==> src/rtl/clock_reset_sequenced_broadcast.sv <==
// Clock fan-out with staggered per-channel reset release, enable masking and
// software-requested per-channel reset pulses.

module clock_reset_channel #(
    parameter int HOLD_CYCLES = 8
) (
    input  logic clk_i,
    input  logic rst_i,
    input  logic run_i,
    input  logic rel_wr_i,
    input  logic mask_i,
    input  logic req_i,
    output logic rst_o,
    output logic active_o
);
    localparam int SW = $clog2(HOLD_CYCLES + 1);

    logic [SW-1:0] sc_q, sc_d;
    logic          rst_q, rst_d;

    always_comb begin
        sc_d  = sc_q;
        rst_d = rst_q;
        if (run_i) begin
            if (req_i) begin
                sc_d  = SW'(HOLD_CYCLES);
                rst_d = 1'b1;
            end else if (sc_q != '0) begin
                sc_d  = sc_q - SW'(1);
                // Last counted cycle hands the bit back to the mask.
                rst_d = (sc_q > SW'(1)) | ~mask_i;
            end else begin
                rst_d = ~mask_i;
            end
        end else if (rel_wr_i) begin
            rst_d = ~mask_i;
        end
    end

    always_ff @(posedge clk_i) begin
        if (rst_i) begin
            sc_q  <= '0;
            rst_q <= 1'b1;
        end else begin
            sc_q  <= sc_d;
            rst_q <= rst_d;
        end
    end

    assign rst_o    = rst_q;
    assign active_o = (sc_d != '0);
endmodule

module clock_reset_sequenced_broadcast #(
    parameter int NUM_OUT     = 5,
    parameter int HOLD_CYCLES = 8,
    parameter int STAGGER     = 4
) (
    input  logic               auto_in_clock,
    input  logic               auto_in_reset,
    input  logic [NUM_OUT-1:0] channel_mask,
    input  logic [NUM_OUT-1:0] soft_reset_req,
    output logic [NUM_OUT-1:0] auto_out_clock,
    output logic [NUM_OUT-1:0] auto_out_reset,
    output logic               seq_done,
    output logic               busy
);
    localparam int MAXC = (HOLD_CYCLES > STAGGER) ? HOLD_CYCLES : STAGGER;
    localparam int CW   = $clog2(MAXC + 1);
    localparam int IW   = (NUM_OUT > 1) ? $clog2(NUM_OUT) : 1;

    typedef enum logic [1:0] {S_HOLD, S_RELEASE, S_RUN} state_t;

    state_t             state_q, state_d;
    logic [CW-1:0]      cnt_q, cnt_d;
    logic [IW-1:0]      idx_q, idx_d;
    logic               done_q, done_d;
    logic               busy_q;
    logic [NUM_OUT-1:0] rel_wr, act;

    assign auto_out_clock = {NUM_OUT{auto_in_clock}};

    always_comb begin
        state_d = state_q;
        cnt_d   = cnt_q;
        idx_d   = idx_q;
        done_d  = done_q;
        rel_wr  = '0;
        case (state_q)
            S_HOLD: begin
                if (cnt_q == CW'(HOLD_CYCLES - 1)) begin
                    state_d = S_RELEASE;
                    cnt_d   = '0;
                end else begin
                    cnt_d = cnt_q + CW'(1);
                end
            end
            S_RELEASE: begin
                // Slot length is fixed, so masked channels still consume time.
                for (int i = 0; i < NUM_OUT; i++)
                    rel_wr[i] = (cnt_q == '0) && (idx_q == IW'(i));
                if (cnt_q == '0 && idx_q == IW'(NUM_OUT - 1)) begin
                    state_d = S_RUN;
                    done_d  = 1'b1;
                    cnt_d   = '0;
                end else if (cnt_q == CW'(STAGGER - 1)) begin
                    cnt_d = '0;
                    idx_d = idx_q + IW'(1);
                end else begin
                    cnt_d = cnt_q + CW'(1);
                end
            end
            S_RUN:   done_d = 1'b1;
            default: state_d = S_HOLD;
        endcase
    end

    always_ff @(posedge auto_in_clock) begin
        if (auto_in_reset) begin
            state_q <= S_HOLD;
            cnt_q   <= '0;
            idx_q   <= '0;
            done_q  <= 1'b0;
            busy_q  <= 1'b1;
        end else begin
            state_q <= state_d;
            cnt_q   <= cnt_d;
            idx_q   <= idx_d;
            done_q  <= done_d;
            busy_q  <= (state_d != S_RUN) | (|act);
        end
    end

    for (genvar g = 0; g < NUM_OUT; g++) begin : g_ch
        clock_reset_channel #(.HOLD_CYCLES(HOLD_CYCLES)) u_ch (
            .clk_i    (auto_in_clock),
            .rst_i    (auto_in_reset),
            .run_i    (state_q == S_RUN),
            .rel_wr_i (rel_wr[g]),
            .mask_i   (channel_mask[g]),
            .req_i    (soft_reset_req[g]),
            .rst_o    (auto_out_reset[g]),
            .active_o (act[g])
        );
    end

    assign seq_done = done_q;
    assign busy     = busy_q;
endmodule

==> config.mk <==
export PLATFORM = asap7
export DESIGN_NAME = clock_reset_sequenced_broadcast
export DESIGN_NICKNAME = d
export VERILOG_FILES = /design/src/rtl/clock_reset_sequenced_broadcast.sv
export SDC_FILE = /design/constraint.sdc
export NUM_CORES = 1
export LEC_CHECK = 0
export ABC_AREA = 1
export BUFFER_PORTS_ARGS = -buffer_cell BUFx3_ASAP7_75t_R
export CAP_MARGIN = 20
export CORE_UTILIZATION = 55
export CORNER = BC
export CTS_CLUSTER_DIAMETER = 20
export CTS_CLUSTER_SIZE = 20
export DETAILED_ROUTE_END_ITERATION = 8
export HOLD_SLACK_MARGIN = 12.0
export PLACE_DENSITY = 0.76
export RECOVER_POWER = 25
export REMOVE_ABC_BUFFERS = 1
export SLEW_MARGIN = 25
export SYNTH_ARGS = -nofsm -noshare
export SYNTH_HDL_FRONTEND = slang
export SYNTH_HIERARCHICAL = 1
export SYNTH_MINIMUM_KEEP_SIZE = 0
export SYNTH_SLANG_ARGS = --single-unit
==> constraint.sdc <==
# times in ps, capacitances in fF
create_clock -name auto_in_clock -period 680 [get_ports auto_in_clock]
set_input_delay 102 -clock auto_in_clock [delete_from_list [all_inputs] [get_ports auto_in_clock]]
set_output_delay 102 -clock auto_in_clock [all_outputs]
set_load 3 [all_outputs]
==> flow_summary.yaml, run 1 <==
synthesis:
  yosys_warnings: 37
  synth.top_cells.by_area: "DFFHQNx1 30%, OAI21x1 9.4%, NAND2x2 8.0%"
  synth_seq_cells: 36
  synth.top_cell.area_share_pct: 30.15
  synth_common_cells: "36 x DFFHQNx1, 36 x INVx1, 28 x OAI21x1"
  synth.avg_cell_area_sq_um: 0.1285
  yosysSeqAreaShare_pct: 30.15
  netlist_area_sq_um: 34.82
  netlist_instances: 271
  synthArstFlopShare_pct: 0
  synth-main-ff-cell: "DFFHQNx1"
  yosys.area.top_type: "DFFHQNx1"
  ys_types: 29
sta:
  worstMarginPinSlew_ps: 142.5
  setup_tns_ps: 0
  fin_worst_skew_ps: 4.342
  hold_viol_final: 0
  final_max_slew_viol_count: 0
  finalSetupViolCount: 0
  slew-limit-headroom_pct: 55.47
  rsz0062_at_grt: "no"
power:
  ir_drop_mv: 1.168
  p_leak_nw: 26.63
  power_per_cell_area_nw_per_um2: 4459
detailed_routing:
  first_iter_violations: 45
  num_vias: 2066
  drc_errors: 0
  wl_per_cell_microns: 1.394
  viasPerCell: 5.903
  first_pass_iters: 2
  route.antenna.remaining_nets: 0
  routed_wl_microns: 488
floorplan:
  fp-row-count: 29
  die_w_microns: 9.956
  io_pins: 24
  core-area_sq_um: 61.73
  dieArea_sq_um: 99.12
  initial_core_util_pct: 56.40
  dieHeight_microns: 9.956
cells_and_area:
  area_growth_pct: 9.632
  instances_no_fill: 350
  nNetsFinal: 303
  antenna_cells: 0
  layout-drive-gt1-share_pct: 32.88
clocking:
  hold_buffers: 0
  clk_latency_ps: 42
  htreeDepth: 2
  clkSlewWorstSetupHoldPaths_ps: 34
  cts_tree: "done"
  clock_path_buffers: 2
  root_buffer: "BUFx2"
  cts_made_buffers: 5
  cts_resized: 0
  cts_setup_buffers: 0
worst_setup_path:
  critPathKind: "clock port to primary output"
  worstPathArrival_ps: 403
  cp_max_fo: 14
  endpoint_kind: "primary output"
  r2r_cells: 9
  critPathLaunch: "auto_in_clock"
  worstSetupStartpointType: "clock port"
  reg2reg_from: "state_q[1]"
  required_ps: 578
placed_design:
  hpwlAfterDp_microns: 395.8
  io_buffers: 23
  place_congestion: 0.5465
  dp_cells: 342
global_route:
  grt.busiest_layer: "M2"
  grt_max_degree: 24
  grt_pass1_vias: 2042
  use_m2_pct: 14.46
  grt_pass1_wl_microns: 852
  track_usage_pct: 6.637
  gr-usage-m3_pct: 13.08
  grt_overflow: 0
  use_m4_pct: 2.399
flow_run:
  cap_violations: 0
worst_hold_path:
  hold_depth: 1
  min_from: "seq_done"
  hold_path.class: "flip-flop to flip-flop"
status:
  status: "complete, no violations"
-- where the power goes --
part	total, mW	switching, mW	internal [mW]
clock	0.0803	0.0514	0.0289
sequential	0.0809	0.000975	0.0799
combinational	0.00901	0.00518	0.00381
total	0.170	0.0575	0.113
-- final timing paths --
kind / end / slack [ps]
worst max-delay path: auto_out_clock[2] / 175
worst min-delay path: seq_done / 39
worst max register to register: busy / 365
worst min register to register: seq_done / 39
-- state kept, by name, indices dropped and copies added (netlist names) --
register	count
busy	1
idx_q	3
g_ch.u_ch/rst_o	5
state_q	2
cnt_q	4
g_ch.u_ch/sc_q	20
seq_done	1
-- routing by layer --
metal | vias up | wire (microns)
M2 | 1106 | 206
M4 | 18 | 28
M1 | 878 | -
M5 | 0 | 15
M7 | - | 0
M3 | 64 | 237
M6 | 0 | 0
-- worst max-delay path, cell delays in order --
cell	delay, ps
BUFx2	14
BUFx2	25
BUFx3	21
-- per-stage QoR --
| step | hold WS [ps] | instance area (sq um) | power [mW] | utilization [%] | worst slack [ps] |
|---|---|---|---|---|---|
| finish | 39.23 | 38.17 | 0.1702 | 61.83 | 175.0 |
| global route | 42.43 | 38.17 | 0.1756 | 61.83 | 170.1 |
| CTS | 39.78 | 38.36 | 0.1720 | 62.14 | 173.7 |
| detailed placement | 37.94 | 37.44 | 0.1212 | 60.65 | 225.7 |
| global placement | 37.66 | 37.44 | 0.1212 | 60.65 | 225.7 |
| floorplan | 34.96 | 33.65 | 0.08976 | - | 238.0 |
-- cell families (layout without fill, tap and decap cells) --
family                    after synthesis  count (layout)  synth area share (%)
AOI/OAI and AO/OA                      45              45                 14.32
and+or+nand+nor                       125             125                 40.49
DFF                                    36              36                 30.15
xor gates and xnor gates               12              12                 5.946
buffers and inverters                  53              74                 9.087
-- cells in the final DEF, fill, tap and decap left out, types with 2 or more instances in the layout --
master    count
AO21x1        9
INVx1        36
OR2x2         5
AND3x2       10
AOI21x1       7
OR4x1         2
INVx5         2
INVx3         5
OR3x1         5
NOR3x1        6
NAND3x2       5
AND4x1        5
NAND2x1      24
AND3x1        8
NOR2x1       18
BUFx2         6
DFFHQNx1     36
NAND2x2      18
NAND3x1       2
OAI21x1      28
XOR2x1       10
BUFx3        23
AND2x2       15
-- final cells by class --
type	count	area (sq um)
Fill cell	309	23.56
Tap cell	58	1.691
Multi-Input combinational cell	182	20.98
Inverter	42	1.997
Clock buffer	10	0.8019
Sequential cell	36	10.50
Timing Repair Buffer	19	1.648
Clock inverter	3	0.5540
Note: power is estimated with default switching activity, not from simulation.
==> run 2: changes to the inputs <==
CORE_UTILIZATION = 54   (was 55)
PLACE_DENSITY = 0.78   (was 0.76)
clock period = 430 ps   (was 680 ps; I/O delays follow)
==> flow_summary.yaml, run 2 (synthesis results as in run 1) <==
floorplan:
  dieArea_sq_um: 100.6
  initial_core_util_pct: 55.64
  die_w_microns: 10.03
  io_pins: 24
  fp-row-count: 29
  core-area_sq_um: 62.58
  dieHeight_microns: 10.03
sta:
  final_max_slew_viol_count: 0
  hold_slack_ps: 37.06
  slew-limit-headroom_pct: 72.57
  worstMarginPinSlew_ps: 87.78
  rsz0062_at_grt: "no"
  hold_viol_final: 0
  finalSetupViolCount: 0
  fin_worst_skew_ps: 4.968
  setup_tns_ps: 0
cells_and_area:
  seqCellArea_sq_um: 10.50
  layout-drive-gt1-share_pct: 32.53
  antenna_cells: 0
  largest_reg_flops: 20
  largest_register: "g_ch.u_ch/sc_q"
  nNetsFinal: 303
  mostFrequentLayoutCells: "36 x INVx1, 36 x DFFHQNx1, 28 x OAI21x1"
  area_growth_pct: 8.794
  fillers: 349
  postLayoutCellArea_sq_um: 37.88
  multi_input_area_sq_um: 20.92
clocking:
  cts_resized: 0
  cts_made_buffers: 5
  htreeDepth: 2
  cts_tree: "done"
  hold_buffers: 0
  clk_latency_ps: 42
  clkSlewWorstSetupHoldPaths_ps: 33
  root_buffer: "BUFx2"
  cts_setup_buffers: 0
  clock_path_buffers: 2
worst_setup_path:
  r2r_setup_slack_ps: 149
  path_cells: "BUFx2 > BUFx2 > BUFx3"
  reg2reg_from: "state_q[1]"
  cp_max_fo: 13
  r2r_cells: 9
  endpoint_kind: "primary output"
  worstSetupStartpointType: "clock port"
  cp_slowest_cell: "BUFx2"
  crit_path_frequent_cell: "BUFx2"
  critPathKind: "clock port to primary output"
  required_ps: 366
  worstPathArrival_ps: 278
  r2r_end: "busy"
  max_stage_delay_ps: 25
global_route:
  track_usage_pct: 6.585
  grt_overflow: 0
  grt_max_degree: 30
  grt_pass1_wl_microns: 862
  grt_pass1_vias: 2090
power:
  power.internal_mw: 0.1762
  p_clk_share_pct: 46.2
  power_per_cell_area_nw_per_um2: 6961
  seq_power_share_pct: 48.5
  switching_power_mw: 0.08745
  ir_drop_mv: 1.675
  combPwrFrac_pct: 5.3
  p_leak_nw: 26.54
  swShare_pct: 33.17
worst_hold_path:
  hold_end: "idx_q[1]"
  hold_depth: 2
  hold_path.class: "input pin to flip-flop"
  min_from: "auto_in_reset"
placed_design:
  dpl_cell_area_sq_um: 37.50
  hpwlAfterDp_microns: 388
  io_buffers: 23
  place_congestion: 0.5345
detailed_routing:
  drc_errors: 0
  num_vias: 2084
  viasPerCell: 5.954
  first_iter_violations: 12
  route.antenna.remaining_nets: 0
  wl_per_cell_microns: 1.414
  first_pass_iters: 2
  routed_wl_microns: 495
flow_run:
  cap_violations: 0
status:
  status: "complete, no violations"
## run 2: cell count changes in the layout (fill, tap and decap cells not counted), sizes merged
cell | before | now
INV | 44 | 45
CKINVDC | 1 | 0
## run 2: routing by layer
metal	wire length, microns	vias to the layer above	global-route usage (%)
M1	-	881	-
M2	204	1107	14.50
M3	242	78	13.07
M4	32	18	2.245
M5	14	0	2.255
M6	0	0	0
M7	0	-	0
## run 2: how the worst max path moves through the flow
stage                        from                 to
floorplan              state_q[1]               busy
global placement    auto_in_clock  auto_out_clock[0]
detailed placement  auto_in_clock  auto_out_clock[0]
CTS                 auto_in_clock  auto_out_clock[1]
global route        auto_in_clock  auto_out_clock[1]
finish              auto_in_clock  auto_out_clock[1]
## run 2: critical path: cells and delay by family
kind     cells  cell delay [ps]
buf+inv      3               60
## run 2: through the flow
stage / util (%) / cells / total power [mW] / worst slack, ps
CTS: 60.95 / 350 / 0.2658 / 86.77
finish: 60.53 / 350 / 0.2637 / 87.76
global placement: 59.93 / 342 / 0.1916 / 138.2
global route: 60.53 / 350 / 0.2719 / 84.53
detailed placement: 59.93 / 342 / 0.1917 / 138.2
floorplan: - / 260 / 0.1419 / 88.21
## run 2: area by class of cell
type	instances	share of cell area, %
clock inverter	3	0.7313
multi-input combinational	182	55.23
sequential	36	27.71
timing repair buffer	19	4.465
clock buffer	10	2.117
inverter	42	5.273
tap	58	4.465
## run 2: power by group through the flow
| stage | clock network, mW | registers (mW) | logic (mW) |
|---|---|---|---|
| floorplan | 0 | 0.133 | 0.00897 |
| global placement | 0.0443 | 0.133 | 0.0143 |
| detailed placement | 0.0443 | 0.133 | 0.0143 |
| CTS | 0.123 | 0.128 | 0.0144 |
| global route | 0.129 | 0.128 | 0.0146 |
| finish | 0.122 | 0.128 | 0.0140 |
==> run 3: changes to the inputs <==
CORE_UTILIZATION = 55   (was 54)
PLACE_DENSITY = 0.76   (was 0.78)
clock period = 342 ps   (was 430 ps; I/O delays follow)
==> flow_summary.yaml, run 3 (synthesis results as in run 1) <==
floorplan:
  die_w_microns: 9.956
  initial_core_util_pct: 56.40
  fp-row-count: 29
  core-area_sq_um: 61.73
  dieHeight_microns: 9.956
  dieArea_sq_um: 99.12
  io_pins: 24
placed_design:
  io_buffers: 23
  place_congestion: 0.5345
  hpwlAfterDp_microns: 389.8
flow_run:
  cap_violations: 0
global_route:
  gr-usage-m3_pct: 12.82
  track_usage_pct: 6.599
  grt_overflow: 0
  grt_pass1_vias: 2085
  grt_max_degree: 24
  use_m2_pct: 14.55
  grt.busiest_layer: "M2"
  grt_pass1_wl_microns: 855
  use_m4_pct: 2.357
power:
  ir_drop_mv: 1.946
  p_leak_nw: 26.63
  total_power_mw: 0.3365
  power_per_cell_area_nw_per_um2: 8808
sta:
  final_max_slew_viol_count: 0
  worstMarginPinSlew_ps: 97.38
  rsz0062_at_grt: "no"
  slew-limit-headroom_pct: 69.57
  hold_viol_final: 0
  finalSetupViolCount: 0
  setup_tns_ps: 0
  fin_worst_skew_ps: 4.555
cells_and_area:
  nNetsFinal: 304
  layout-drive-gt1-share_pct: 33.11
  largest_register: "g_ch.u_ch/sc_q"
  mostFrequentLayoutCells: "36 x INVx1, 36 x DFFHQNx1, 28 x OAI21x1"
  area_growth_pct: 9.715
  antenna_cells: 0
  largest_reg_flops: 20
status:
  status: "complete, no violations"
worst_setup_path:
  endpoint_kind: "primary output"
  path_cells: "BUFx2 > BUFx2 > BUFx3"
  required_ps: 291
  path_buf_inv: 3
  worstSetupStartpointType: "clock port"
  crit_end: "auto_out_clock[0]"
  crit_path_frequent_cell: "BUFx2"
  worstPathArrival_ps: 235
  cp_max_fo: 14
  cp_slowest_cell: "BUFx2"
  critPathKind: "clock port to primary output"
  critPathLaunch: "auto_in_clock"
  crit_family: "buffers and inverters"
  r2r_cells: 9
  r2r_setup_slack_ps: 92
  r2r_end: "busy"
  max_stage_delay_ps: 25
  worst-path-stages: 3
  reg2reg_from: "state_q[1]"
detailed_routing:
  first_pass_iters: 4
  routed_wl_microns: 486
  num_vias: 2064
  drc_errors: 0
  route.antenna.remaining_nets: 0
  first_iter_violations: 32
  viasPerCell: 5.880
  wl_per_cell_microns: 1.385
clocking:
  root_buffer: "BUFx2"
  htreeDepth: 2
  clk_latency_ps: 43
  hold_buffers: 0
  cts_made_buffers: 5
  clock_path_buffers: 2
  clkSlewWorstSetupHoldPaths_ps: 35
  cts_resized: 0
  cts_setup_buffers: 0
  cts_tree: "done"
worst_hold_path:
  hold_path.class: "input pin to flip-flop"
  min_from: "auto_in_reset"
run 3: cell types whose count changed in the layout (fill, tap and decap cells not counted), sizes merged:
cell,change
BUF,+1
CKINVDC,+1
INV,-1
run 3: metal layers:
| metal | wire [microns] | up-vias |
|---|---|---|
| M1 | - | 878 |
| M5 | 15 | 0 |
| M4 | 29 | 19 |
| M3 | 238 | 60 |
| M7 | 0 | - |
| M2 | 203 | 1107 |
| M6 | 0 | 0 |
run 3: worst min path at each step:
| stage | end | slack, ps | cells after the start |
|---|---|---|---|
| detailed placement | seq_done | 37 | 1 |
| finish | idx_q[0] | 22 | 2 |
| CTS | cnt_q[3] | 22 | 2 |
| global route | idx_q[2] | 21 | 2 |
| global placement | seq_done | 36 | 1 |
| floorplan | seq_done | 35 | 1 |
run 3: stage by stage:
stage               setup slack, ps  area (sq um)  hold WS (ps)  utilization, %  std cells
floorplan                    0.2110         33.65         34.96               -        260
global placement              103.7         37.53         36.41           60.79        343
detailed placement            100.5         37.53         36.78           60.79        343
CTS                           55.34         38.42         22.23           62.23        351
global route                  52.03         38.20         21.26           61.88        351
finish                        55.83         38.20         22.29           61.88        351
run 3: area by class of cell:
| type | count | area, sq um |
|---|---|---|
| sequential | 36 | 10.50 |
| fill | 338 | 23.53 |
| clock buffer | 10 | 0.8019 |
| multi-input combinational | 182 | 20.98 |
| timing repair buffer | 20 | 1.706 |
| clock inverter | 3 | 0.5249 |
| tap | 58 | 1.691 |
| inverter | 42 | 1.997 |
run 3: power by group:
part           switching, mW  leakage [nW]  total (mW)  internal, mW
clock                  0.101         0.801       0.158        0.0567
sequential           0.00195          5.68       0.161         0.159
combinational         0.0101          20.1      0.0177       0.00757
